===== src/rtl/rs232_pkg.sv =====
// Shared UART register map, state encoding and ack-byte helper for the RS232 frame loader.
package rs232_pkg;

    localparam logic [4:0] RX_BASE     = 5'd0;
    localparam logic [4:0] TX_BASE     = 5'd4;
    localparam logic [4:0] STATUS_BASE = 5'd8;
    localparam int         TX_OK_BIT   = 6;
    localparam int         RX_OK_BIT   = 7;
    localparam logic [7:0] ACK_TAG     = 8'hA0;

    typedef enum logic [2:0] {
        IDLE   = 3'd0,
        POLL   = 3'd1,
        RDRX   = 3'd2,
        TXPOLL = 3'd3,
        TXWR   = 3'd4,
        DONE   = 3'd5
    } rs232_state_e;

    function automatic logic [7:0] ack_byte(input logic [2:0] frame_idx);
        return ACK_TAG | {5'b0_0000, frame_idx};
    endfunction

endpackage


===== src/rtl/rs232_frame_loader_byte_packer.sv =====
// rs232_byte_packer: collects BYTES_PER_PIX bytes into one pixel, first byte in the low lane.
module rs232_byte_packer #(
    parameter int BYTES_PER_PIX = 1
) (
    input  logic                       avm_clk,
    input  logic                       avm_rst,
    input  logic                       clear,
    input  logic [7:0]                 byte_in,
    input  logic                       byte_vld,
    output logic [8*BYTES_PER_PIX-1:0] pix_out,
    output logic                       pix_vld
);

    localparam int CNT_W = (BYTES_PER_PIX > 1) ? $clog2(BYTES_PER_PIX) : 1;
    localparam logic [CNT_W-1:0] LAST_SLOT = CNT_W'(BYTES_PER_PIX - 1);

    logic [CNT_W-1:0] byte_cnt_r;
    logic             last_s;

    assign last_s  = (byte_cnt_r == LAST_SLOT);
    assign pix_vld = byte_vld & last_s;

    // byte slot counter, wraps after the final byte of a pixel
    always_ff @(posedge avm_clk or negedge avm_rst) begin
        if (!avm_rst) begin
            byte_cnt_r <= '0;
        end else if (clear) begin
            byte_cnt_r <= '0;
        end else if (byte_vld) begin
            byte_cnt_r <= last_s ? '0 : byte_cnt_r + CNT_W'(1);
        end else begin
            byte_cnt_r <= byte_cnt_r;
        end
    end

    // the final byte bypasses the slots so the pixel is complete on the accepting cycle
    if (BYTES_PER_PIX > 1) begin : g_slots
        logic [8*(BYTES_PER_PIX-1)-1:0] slots_r;

        // storage for every byte except the last one of a pixel
        always_ff @(posedge avm_clk or negedge avm_rst) begin
            if (!avm_rst) begin
                slots_r <= '0;
            end else if (clear) begin
                slots_r <= '0;
            end else begin
                for (int i = 0; i < BYTES_PER_PIX - 1; i++) begin
                    if (byte_vld && (byte_cnt_r == CNT_W'(i))) begin
                        slots_r[8*i +: 8] <= byte_in;
                    end else begin
                        slots_r[8*i +: 8] <= slots_r[8*i +: 8];
                    end
                end
            end
        end

        assign pix_out = {byte_in, slots_r};
    end else begin : g_single
        assign pix_out = byte_in;
    end

endmodule


===== src/rtl/rs232_frame_loader.sv =====
// rs232_frame_loader: polls an Avalon-MM RS232 UART and streams NUM_FRAMES images into SRAM.
// Define RS232_ACK_EN to send an ack byte (8'hA0|frame) to the host after every frame.
module rs232_frame_loader
    import rs232_pkg::*;
#(
    parameter int IMG_W         = 640,
    parameter int IMG_H         = 480,
    parameter int BYTES_PER_PIX = 1,
    parameter int NUM_FRAMES    = 3,
    parameter int ADDR_W        = 20
) (
    input  logic                       avm_clk,
    input  logic                       avm_rst,
    output logic [4:0]                 avm_address,
    output logic                       avm_read,
    output logic                       avm_write,
    output logic [31:0]                avm_writedata,
    input  logic [31:0]                avm_readdata,
    input  logic                       avm_waitrequest,
    input  logic                       start,
    output logic [8*BYTES_PER_PIX-1:0] pix_data,
    output logic [ADDR_W-1:0]          pix_addr,
    output logic [2:0]                 pix_frame,
    output logic                       pix_valid,
    output logic                       frame_done,
    output logic                       all_done,
    output logic                       busy
);

    localparam int NPIX     = IMG_W * IMG_H;
    localparam int PIX_W    = (NPIX > 1) ? $clog2(NPIX) : 1;
    localparam int PIX_BITS = 8 * BYTES_PER_PIX;
    localparam logic [PIX_W-1:0] LAST_PIX   = PIX_W'(NPIX - 1);
    localparam logic [2:0]       LAST_FRAME = 3'(NUM_FRAMES - 1);

    if ((64'(NUM_FRAMES) * 64'(NPIX)) > (64'd1 << ADDR_W)) begin : g_addr_check
        $error("rs232_frame_loader: NUM_FRAMES*IMG_W*IMG_H exceeds 2**ADDR_W");
    end
    if (BYTES_PER_PIX < 1 || BYTES_PER_PIX > 3 || NUM_FRAMES < 1 || NUM_FRAMES > 8) begin : g_range_check
        $error("rs232_frame_loader: BYTES_PER_PIX or NUM_FRAMES out of range");
    end

    rs232_state_e          state_r, state_s;
    logic [4:0]            avm_address_r, avm_address_s;
    logic                  avm_read_r, avm_read_s;
    logic [PIX_BITS-1:0]   pix_data_r, pix_data_s;
    logic [ADDR_W-1:0]     pix_addr_r, pix_addr_s;
    logic [2:0]            pix_frame_r, pix_frame_s;
    logic                  pix_valid_r, pix_valid_s;
    logic                  frame_done_r, frame_done_s;
    logic                  all_done_r, all_done_s;
    logic                  busy_r, busy_s;
    logic [PIX_W-1:0]      pix_cnt_r, pix_cnt_s;
    logic [2:0]            frame_cnt_r, frame_cnt_s;
    logic [ADDR_W-1:0]     addr_cnt_r, addr_cnt_s;
    logic                  clear_s, byte_vld_s, pk_vld_s;
    logic [PIX_BITS-1:0]   pk_pix_s;
    logic                  unused_ok_s;

    assign unused_ok_s = ^avm_readdata[31:8];

`ifdef RS232_ACK_EN
    logic                  avm_write_r, avm_write_s;
    logic [31:0]           avm_writedata_r, avm_writedata_s;
    assign avm_write     = avm_write_r;
    assign avm_writedata = avm_writedata_r;
`else
    assign avm_write     = 1'b0;
    assign avm_writedata = 32'h0000_0000;
`endif

    rs232_byte_packer #(.BYTES_PER_PIX(BYTES_PER_PIX)) u_packer (
        .avm_clk  (avm_clk),
        .avm_rst  (avm_rst),
        .clear    (clear_s),
        .byte_in  (avm_readdata[7:0]),
        .byte_vld (byte_vld_s),
        .pix_out  (pk_pix_s),
        .pix_vld  (pk_vld_s)
    );

    // next-state, counter and output-register logic
    always_comb begin
        state_s       = state_r;
        avm_address_s = avm_address_r;
        avm_read_s    = avm_read_r;
        pix_data_s    = pix_data_r;
        pix_addr_s    = pix_addr_r;
        pix_frame_s   = pix_frame_r;
        pix_valid_s   = 1'b0;
        frame_done_s  = 1'b0;
        pix_cnt_s     = pix_cnt_r;
        frame_cnt_s   = frame_cnt_r;
        addr_cnt_s    = addr_cnt_r;
        clear_s       = 1'b0;
        byte_vld_s    = 1'b0;
`ifdef RS232_ACK_EN
        avm_write_s     = avm_write_r;
        avm_writedata_s = avm_writedata_r;
`endif
        case (state_r)
            IDLE, DONE: begin
                if (start) begin
                    state_s       = POLL;
                    avm_read_s    = 1'b1;
                    avm_address_s = STATUS_BASE;
                    pix_cnt_s     = '0;
                    frame_cnt_s   = 3'd0;
                    addr_cnt_s    = '0;
                    clear_s       = 1'b1;
                end else begin
                    state_s = state_r;
                end
            end
            POLL: begin
                if (!avm_waitrequest && avm_readdata[RX_OK_BIT]) begin
                    state_s       = RDRX;
                    avm_address_s = RX_BASE;
                end else begin
                    state_s = POLL;
                end
            end
            RDRX: begin
                if (!avm_waitrequest) begin
                    byte_vld_s    = 1'b1;
                    state_s       = POLL;
                    avm_address_s = STATUS_BASE;
                    if (pk_vld_s) begin
                        pix_valid_s = 1'b1;
                        pix_data_s  = pk_pix_s;
                        pix_addr_s  = addr_cnt_r;
                        pix_frame_s = frame_cnt_r;
                        addr_cnt_s  = addr_cnt_r + ADDR_W'(1);
                        if (pix_cnt_r == LAST_PIX) begin
                            pix_cnt_s    = '0;
                            frame_done_s = 1'b1;
                            frame_cnt_s  = frame_cnt_r + 3'd1;
`ifdef RS232_ACK_EN
                            state_s = TXPOLL;
`else
                            if (frame_cnt_r == LAST_FRAME) begin
                                state_s    = DONE;
                                avm_read_s = 1'b0;
                            end else begin
                                state_s = POLL;
                            end
`endif
                        end else begin
                            pix_cnt_s = pix_cnt_r + PIX_W'(1);
                        end
                    end else begin
                        pix_cnt_s = pix_cnt_r;
                    end
                end else begin
                    state_s = RDRX;
                end
            end
`ifdef RS232_ACK_EN
            TXPOLL: begin
                if (!avm_waitrequest && avm_readdata[TX_OK_BIT]) begin
                    state_s         = TXWR;
                    avm_read_s      = 1'b0;
                    avm_write_s     = 1'b1;
                    avm_address_s   = TX_BASE;
                    avm_writedata_s = {24'h00_0000, ack_byte(pix_frame_r)};
                end else begin
                    state_s = TXPOLL;
                end
            end
            TXWR: begin
                if (!avm_waitrequest) begin
                    avm_write_s     = 1'b0;
                    avm_writedata_s = 32'h0000_0000;
                    avm_address_s   = STATUS_BASE;
                    if (pix_frame_r == LAST_FRAME) begin
                        state_s = DONE;
                    end else begin
                        state_s    = POLL;
                        avm_read_s = 1'b1;
                    end
                end else begin
                    state_s = TXWR;
                end
            end
`endif
            default: begin
                state_s       = IDLE;
                avm_read_s    = 1'b0;
                avm_address_s = STATUS_BASE;
            end
        endcase
        busy_s     = (state_s != IDLE) && (state_s != DONE);
        all_done_s = (state_s == DONE);
    end

    // state and registered outputs
    always_ff @(posedge avm_clk or negedge avm_rst) begin
        if (!avm_rst) begin
            state_r       <= IDLE;
            avm_address_r <= STATUS_BASE;
            avm_read_r    <= 1'b0;
            pix_data_r    <= '0;
            pix_addr_r    <= '0;
            pix_frame_r   <= 3'd0;
            pix_valid_r   <= 1'b0;
            frame_done_r  <= 1'b0;
            all_done_r    <= 1'b0;
            busy_r        <= 1'b0;
            pix_cnt_r     <= '0;
            frame_cnt_r   <= 3'd0;
            addr_cnt_r    <= '0;
`ifdef RS232_ACK_EN
            avm_write_r     <= 1'b0;
            avm_writedata_r <= 32'h0000_0000;
`endif
        end else begin
            state_r       <= state_s;
            avm_address_r <= avm_address_s;
            avm_read_r    <= avm_read_s;
            pix_data_r    <= pix_data_s;
            pix_addr_r    <= pix_addr_s;
            pix_frame_r   <= pix_frame_s;
            pix_valid_r   <= pix_valid_s;
            frame_done_r  <= frame_done_s;
            all_done_r    <= all_done_s;
            busy_r        <= busy_s;
            pix_cnt_r     <= pix_cnt_s;
            frame_cnt_r   <= frame_cnt_s;
            addr_cnt_r    <= addr_cnt_s;
`ifdef RS232_ACK_EN
            avm_write_r     <= avm_write_s;
            avm_writedata_r <= avm_writedata_s;
`endif
        end
    end

    assign avm_address = avm_address_r;
    assign avm_read    = avm_read_r;
    assign pix_data    = pix_data_r;
    assign pix_addr    = pix_addr_r;
    assign pix_frame   = pix_frame_r;
    assign pix_valid   = pix_valid_r;
    assign frame_done  = frame_done_r;
    assign all_done    = all_done_r;
    assign busy        = busy_r;

endmodule


===== config.mk =====
export PLATFORM = asap7
export DESIGN_NAME = rs232_frame_loader
export DESIGN_NICKNAME = d
export VERILOG_FILES = /design/src/rtl/rs232_pkg.sv /design/src/rtl/rs232_frame_loader_byte_packer.sv /design/src/rtl/rs232_frame_loader.sv
export SDC_FILE = /design/constraint.sdc
export NUM_CORES = 1
export LEC_CHECK = 0
export ABC_CLOCK_PERIOD_IN_PS = 280
export BUFFER_PORTS_ARGS = -buffer_cell BUFx4_ASAP7_75t_R
export CAP_MARGIN = 20
export CELL_PAD_IN_SITES_DETAIL_PLACEMENT = 1
export CELL_PAD_IN_SITES_GLOBAL_PLACEMENT = 1
export CORE_UTILIZATION = 35
export CORNER = TC
export DETAILED_ROUTE_END_ITERATION = 8
export PLACE_DENSITY_LB_ADDON = 0.1
export SETUP_SLACK_MARGIN = 10.0
export SYNTH_ARGS = -nofsm -noshare
export SYNTH_HDL_FRONTEND = slang
export SYNTH_SLANG_ARGS = --single-unit

===== constraint.sdc =====
# times in ps, capacitances in fF
create_clock -name avm_clk -period 280 [get_ports avm_clk]
set_input_delay 56 -clock avm_clk [delete_from_list [all_inputs] [get_ports avm_clk]]
set_output_delay 56 -clock avm_clk [all_outputs]
set_load 5 [all_outputs]

* Word-level counts from Yosys, hierarchy flattened
Index checks and enable logic that the tools add are counted.
** Storage, ports and cells
- Flip-flop bits (word level) :: 87
- Word-level logic and storage cells :: 93
- Input port bits :: 36
- Output and inout port bits :: 74
** Operators by class
- Mux-type cells :: 45
- $add $sub $neg :: 4
- Reduce and logical (&&, ||, !) cells :: 13
- Bitwise logic cells :: 4
- Equality and inequality tests :: 13
** Operator list (number)
- $mux 19 :: 4
- $mux 20 :: 3
- $pmux 20 s2 :: 1
- $pmux 19 s2 :: 1
- $mux 3 :: 9
- $add 20x1->20 const B :: 1
- $add 19x1->19 const B :: 1
- $eq 19x19->1 const B :: 1
- $mux 1 :: 19
- $mux 5 :: 3
- $pmux 5 s3 :: 1
- $ne 2x2->1 const B :: 6
- $pmux 3 s3 :: 1
- $eq 3x2->1 const B :: 2
- $eq 3x3->1 const B :: 2
- $pmux 3 s2 :: 1
- $reduce_and 3->1 :: 2
- $reduce_and 6->1 :: 1
- $reduce_and 5->1 :: 1
- $reduce_and 4->1 :: 1
- $reduce_bool 2->1 :: 2
- $add 3x1->3 const B :: 1
- $eq 3x1->1 const B :: 1
- $logic_not 3->1 :: 1
- 10 further kinds :: 13

* Depth between registers and ports, before layout
Gate-level depths: netlist of run 1.
- Depth after elaboration :: 8
- Depth in mapped cells :: 9

* Modules after synthesis
Synthesis of run 1 repeated with hierarchy kept, for this count alone.
** Second synthesis, totals
- Cells, all modules :: 466
- Area total of the unflattened synthesis :: 64.473 um2
** By module, submodules not included
- rs232_frame_loader :: seq. area each 30.705 um2, cells each 457, area an instance 63.817 um2, instances 1
- rs232_byte_packer :: seq. area each 0.000 um2, cells each 9, area an instance 0.656 um2, instances 1

* Worst setup path after synthesis of run 1
Ideal clock, no wire load.
- Path type :: register to register
- Start :: register addr_cnt_r[1]
- End :: register addr_cnt_r[8]
- Stages on the path, launching flop included :: 7
- Path slack :: -20.9 ps
- Setup time :: 18.8 ps
- Data required time :: 261.2 ps
- Data arrival time :: 282.2 ps
- Period minus slack after synthesis :: 300.9 ps
- Path buffers :: 1
- Cell sequence :: DFFASRHQNx1 > OR4x2 > OR5x1 > AO21x2 > BUFx6f > XOR2x2 > AND2x2
** Between the ends
- Cells in the longest elaborated chain, start to end :: 4
** Ends and longest elaborated chain
- start: declaration :: line rs232_frame_loader.sv:55 : logic [ADDR_W-1:0] addr_cnt_r, addr_cnt_s;
- start signal: assignment :: line rs232_frame_loader.sv:229 : addr_cnt_r <= addr_cnt_s;
- $add 20x1->20 :: line rs232_frame_loader.sv:133 : addr_cnt_s = addr_cnt_r + ADDR_W'(1);
- $mux 20 :: line rs232_frame_loader.sv:128 : if (pk_vld_s) begin
- $mux 20 :: line rs232_frame_loader.sv:124 : if (!avm_waitrequest) begin
- $pmux 20 s2 :: line rs232_frame_loader.sv:101 : case (state_r)
Every way passes these cells. The select of a mux whose other input is x is not followed.
A chain may end at the register's enable or synchronous reset.

==> flow_metrics.tcl, run 1 <==
set metrics [dict create \
    status "finished, violations left" \
    violations "setup timing" \
    dpl_cell_area_sq_um 78.7 \
    gp_congestion 0.517 \
    grt_max_degree 35 \
    fin_area_sq_um 86.8 \
    yosys.area_share.xor_xnor_pct 2.28 \
    reg2reg_depth 8 \
    hold_slack_ps 12.0 \
    n_antenna_cell 0 \
    crit_path_end "pix_cnt_r[18]" \
    r2r-end "pix_cnt_r[18]" \
    min_period_ps 296 \
    antenna_left 0 \
    slew_headroom_pct 66.1 \
    vias 4625 \
    rsz0062_at_grt "true" \
    grt_pass1_wl_mm 2.25 \
    start_util_pct 35.9 \
    synthAdderAreaFrac_pct 0.205 \
    maxCapViolCount 0 \
    post-place-ws_ps -35.3 \
    finalCoreUtilization_pct 48.8 \
    viasPerCell 5.97 \
    stdcell_count 775 \
    final_hold_viol_count 0 \
    wirelength_mm 1.38 \
    syn_area_per_cell_sq_um 0.141 \
    dp_hpwl_um 954 \
    wl_m2_um 552 \
    clk_pin_slew_worst_paths_ps 26 \
    worstSetupPathType "register to register" \
    dieArea_sq_um 241 \
    async_flop_share_pct 100 \
    fillCellCount 1209 \
    ys_warn_count 1 \
    core_sq_um 178 \
    slew_viol_final 0 \
    regArea_sq_um 30.7 \
    cp_common_cell "BUFx6f" \
    rows 49 \
    m4_length_um 72 \
    cp.required_ps 331 \
    cpPeakStageDelay_ps 62 \
    layout_common_cells "DFFASRHQNx1, TIEHIx1, BUFx3" \
    track_usage_pct 7.15 \
    drc 0 \
    p_seq_share_pct 33.8 \
    swShare_pct 39.0 \
    cts_tree "built" \
    finalWorstSetupSlack_ps -16.0 \
    worst_slew_pin_slew_ps 108 \
    drtIter0Drc 70 \
    io_pins 110 \
    post-route-period-util_pct 106 \
    clk_path_buf_depth 2 \
    fp.dieW_um 15.5 \
    hold_path.class "input port to async pin" \
    syn_to_final_growth_pct 35.8 \
    ys_types 42 \
    power.density_mw_per_mm2 14800 \
    synth_compound_area_share_pct 17.3 \
    reg2reg_from "all_done" \
    rrSetupSlack_ps -16 \
    synth_comb_area_leader "simple AND/OR/NAND/NOR gates" \
    clkLatencyLatePin_ps 65 \
    avgRoutedWirePerCell_um 1.78 \
    slowest_stage "DFFASRHQNx1" \
    setup_violations 49 \
    nets 708 \
    yosysSeqAreaShare_pct 48.1 \
    io_buffers 48 \
    p_clk_share_pct 17.0 \
    crit_start "all_done" \
    synthFlopType "DFFASRHQNx1" \
    worstPathMaxFanout 8 \
    synthesis.area_sq_um 63.9 \
    power.share.combinational_pct 49.2 \
    leakagePower_nw 81.8 \
    die_h_um 15.5 \
    cts_sinks 81 \
    cp-end-kind "register" \
    synthSimpleGateAreaFrac_pct 19.4 \
    skew_ps 4.75 \
    crit_chain "BUFx6f, INVx6, OR4x2, BUFx6f, AO211x2, BUFx3, OAI21x1, AND3x1" \
    dp.cells 727 \
    vdd_drop_max_v 0.00356 \
    syn_inst 453 \
    crit_path_start_kind "register" \
    cts_made_buffers 9 \
    intPower_w 0.000785 \
    cts_max_level 3 \
    ys_ff_latch 81 \
    multi_input_area_sq_um 25.9 \
    drt-pass1-iter-count 4 \
    first_global_vias 4647 \
    drive_gt1_share_pct 39.4 \
    cp.arrival_ps 347 \
    cts-root-buf "BUFx4" \
    fmax_mhz 3380 \
    grt_overflow_total 0 \
    wl_m3_um 692 \
    power_switching_w 0.000502 \
]
how the worst min path moves through the flow:
stage | from | to | slack (ps)
2_1_floorplan | avm_rst | avm_address[3] | 29
3_3_place_gp | pix_frame[2] | pix_frame[2] | 58
3_5_place_dp | pix_frame[2] | pix_frame[2] | 58
4_1_cts | avm_rst | pix_addr[19] | 14
5_1_grt | avm_rst | pix_addr[15] | 12
6_report | avm_rst | pix_addr[19] | 12
cell usage after synthesis, types with 2 or more instances:
master	count	area [sq um]
DFFASRHQNx1	81	30.7
INVx1	64	2.80
BUFx2	42	3.06
AO21x1	36	3.15
NAND2x1	28	2.45
OA21x2	24	2.45
AND2x2	23	2.01
OR3x1	19	1.66
OAI21x1	17	1.98
AND3x1	15	1.31
OR4x1	15	1.53
BUFx3	9	0.787
OR2x2	9	0.787
AOI21x1	7	0.816
BUFx6f	7	1.02
NOR2x1	5	0.437
OR4x2	5	0.583
AND3x2	4	0.408
OA211x2	4	0.467
XNOR2x2	4	0.642
XOR2x2	4	0.642
AO21x2	2	0.204
AO22x1	2	0.262
AO32x1	2	0.233
AOI211x1	2	0.350
BUFx4f	2	0.233
NOR3x1	2	0.321
OA22x2	2	0.292
OR3x2	2	0.204
OR5x1	2	0.233
OR5x2	2	0.262
layer usage:
metal | vias up | track usage (%) | part of all wire [%]
M2 | 2611 | 15.6 | 40
M7 | - | 0 | 0
M3 | 181 | 14.5 | 50
M4 | 63 | 1.96 | 5.2
M5 | 0 | 2.85 | 4.2
M1 | 1770 | - | -
M6 | 0 | 0 | 0
state kept, by name, summed over array words and instances (netlist names), 2 cells and up:
signal       flops
addr_cnt_r      20
pix_addr        20
pix_cnt_r       19
pix_data         8
frame_cnt_r      3
pix_frame        3
state_r          2
power groups by stage:
stage / registers, W / clock network, W / logic, W
after floorplan: 0.000439 / 0 / 0.000414
after global placement: 0.000443 / 0 / 0.000589
after detailed placement: 0.000444 / 0 / 0.000593
after CTS: 0.000435 / 0.000222 / 0.000627
after global routing: 0.000439 / 0.000234 / 0.000663
final: 0.000434 / 0.000219 / 0.000633
metrics by stage:
step / TNS, ps / power [W]
2_1_floorplan: -78.7 / 0.000853
3_3_place_gp: -477 / 0.00103
3_5_place_dp: -551 / 0.00104
4_1_cts: -274 / 0.00128
5_1_grt: -759 / 0.00134
6_report: -303 / 0.00129
logic make-up after synthesis:
group	after synthesis
AOI/OAI and AO/OA	102
adders and majority gates	1
other	2
buffers and inverters	126
xor gates and xnor gates	9
and+or+nand+nor	132
DFF	81
timing repair:
item | CTS | global route
endpoints found under the hold margin | 4 | 0
resized for setup | 48 | 29
cloned | 4 | 0
pin swaps | 31 | 22
hold buffers | 1 | 0
setup buffers | 22 | 6
setup endpoints to repair | 61 | 77
critical path: cells and delay by family, from the launching register on:
kind,cells,cell delay (ps)
simple gates,2,86
buf+inv,4,86
flops,1,62
compound gates,2,46
layout make-up:
class	count	share of cell area (%)
clock buffer	12	1.58
tie	118	5.95
tap	98	3.29
clock inverter	4	0.353
inverter	65	3.51
multi-input combinational	244	29.8
timing repair buffer	153	20.1
sequential	81	35.4
No activity file was read; power rests on OpenSTA's default activity.
==> run 2: changes to the inputs <==
- REMOVE_ABC_BUFFERS: unset -> 1
==> run 2 against run 1 <==
Against the previous run: final cell count shrank 1.9%; the flow still finishes with violations (setup timing); critical path depth shrank 3; via count shrank 2.1%; register-to-register slack gained 4 ps; core utilization shrank 2.1 points; global-route usage shrank 0.16 points.
==> flow_metrics.tcl, run 2 (synthesis gave the netlist of run 1 again) <==
set metrics [dict create \
    grt_max_degree 30 \
    start_util_pct 35.9 \
    cp-end-kind "register" \
    cpPeakStageDelay_ps 73 \
    io_buffers 48 \
    dp.cells 721 \
    maxCapViolCount 0 \
    grt_overflow_total 0 \
    cts-root-buf "BUFx4" \
    layout_common_cells "DFFASRHQNx1, TIEHIx1, BUFx3" \
    clk_path_buf_depth 2 \
    path_delay_family "simple AND/OR/NAND/NOR gates" \
    drive_gt1_share_pct 37.6 \
    post-route-period-util_pct 104 \
    dp_hpwl_um 954 \
    vdd_drop_max_v 0.00285 \
    fp.dieW_um 15.5 \
    slew_viol_final 0 \
    n_antenna_cell 0 \
    min_period_ps 292 \
    slowest_stage "DFFASRHQNx1" \
    p_seq_share_pct 34.3 \
    dieArea_sq_um 241 \
    clk_pin_slew_worst_paths_ps 26 \
    antenna_left 0 \
    crit_path_start_kind "register" \
    track_usage_pct 6.99 \
    hold_path.class "input port to async pin" \
    drt-pass1-iter-count 3 \
    stdcell_count 760 \
    status "finished, violations left" \
    cp.required_ps 342 \
    nets 693 \
    gp_congestion 0.526 \
    intPower_w 0.000763 \
    setup_violations 9 \
    swShare_pct 39.7 \
    grt_pass1_wl_mm 2.21 \
    vias 4530 \
    power.share.combinational_pct 49.3 \
    worstPathMaxFanout 7 \
    leakagePower_nw 70.7 \
    clkLatencyLatePin_ps 65 \
    cts_sinks 81 \
    skew_ps 4.31 \
    violations "setup timing" \
    die_h_um 15.5 \
    cts_made_buffers 9 \
    core_sq_um 178 \
    drc 0 \
    cts_tree "built" \
    viasPerCell 5.96 \
    finalWorstSetupSlack_ps -12.4 \
    final_hold_viol_count 0 \
    p_clk_share_pct 16.4 \
    setup_tns_ps -63.8 \
    wirelength_mm 1.33 \
    rows 49 \
    io_pins 110 \
    finalCoreUtilization_pct 46.6 \
    crit_buf_inv 0 \
    avgRoutedWirePerCell_um 1.75 \
    cts_max_level 3 \
    rsz0062_at_grt "true" \
    first_global_vias 4488 \
    cp.arrival_ps 354 \
    worst_slew_pin_slew_ps 90.3 \
    worstSetupPathType "register to register" \
    fmax_mhz 3420 \
    syn_to_final_growth_pct 29.9 \
    power.density_mw_per_mm2 15300 \
    crit_chain "OR4x2, OR5x1, AO21x2, OR5x2, AND3x2" \
    power_switching_w 0.000503 \
    drtIter0Drc 56 \
    slew_headroom_pct 71.8 \
]
## run 2: cell count changes in the layout (fill, tap and decap cells not counted), moves of 2 or more
cell,previous run,this run
AND2x2,13,22
AND2x4,10,1
BUFx12f,11,3
BUFx3,66,64
BUFx4f,5,3
BUFx6f,23,17
INVx4,1,3
## run 2: what timing repair did
action                                 in CTS  in global routing
setup buffers                              11                  8
hold buffers                                1                  0
setup endpoints to repair                  59                 62
gates cloned                                2                  1
resized for setup                          14                 11
pin swaps                                  21                 14
endpoints found under the hold margin       3                  0
## run 2: path summary, 6_finish.rpt
check,startpoint,slack (ps),to,depth (start not counted)
setup / recovery,addr_cnt_r[1],-12,addr_cnt_r[17],5
hold / removal,avm_rst,13,addr_cnt_r[18],2
setup reg to reg,addr_cnt_r[1],-12,addr_cnt_r[17],5
hold reg to reg,pix_addr[2],57,pix_addr[2],1
max in group asynchronous,avm_rst,191,pix_addr[3],3
min in group avm_clk,avm_readdata[2],31,pix_data[2],3
## run 2: per-stage QoR
step	hold slack (ps)	worst slack [ps]	cell area [sq um]	power, W
4_1_cts	14.2	-17.1	81.7	0.00126
3_3_place_gp	57.9	-20.8	78.1	0.00103
6_report	13.5	-12.4	83.0	0.00127
5_1_grt	11.5	-20.1	83.0	0.00131
2_1_floorplan	29.3	-243	63.7	0.000812
3_5_place_dp	58.3	-23.5	78.1	0.00103
## run 2: layer usage
metal / GRT usage (%) / wire [um] / up-vias
M7: 0 / 0 / -
M6: 0 / 0 / 0
M5: 2.58 / 53 / 0
M4: 1.72 / 63 / 54
M3: 13.9 / 655 / 175
M2: 16.0 / 554 / 2554
M1: - / - / 1747
## run 2: power by group through the flow
stage,clock [W],combinational (W),sequential (W)
after CTS,0.000213,0.000615,0.000435
after global routing,0.000223,0.000652,0.000439
after global placement,0,0.000583,0.000444
after floorplan,0,0.000359,0.000453
final,0.000208,0.000623,0.000434
after detailed placement,0,0.000588,0.000445
## run 2: final cells by class
class                   count  area (sq um)
tie cells                 118          5.16
well taps                  98          2.86
inverters                  65          2.92
fillers                  1189          94.9
clock inverters             6         0.510
multi-input cells         246          25.6
clock buffers              10          1.09
flip-flops and latches     81          30.7
repair buffers            136          14.2
## run 2: worst reg2reg max path, stage delays in order, from the launching register on
cell and delay [ps]:
DFFASRHQNx1 73, OR4x2 52, OR5x1 47, AO21x2 40, OR5x2 58, AND3x2 20
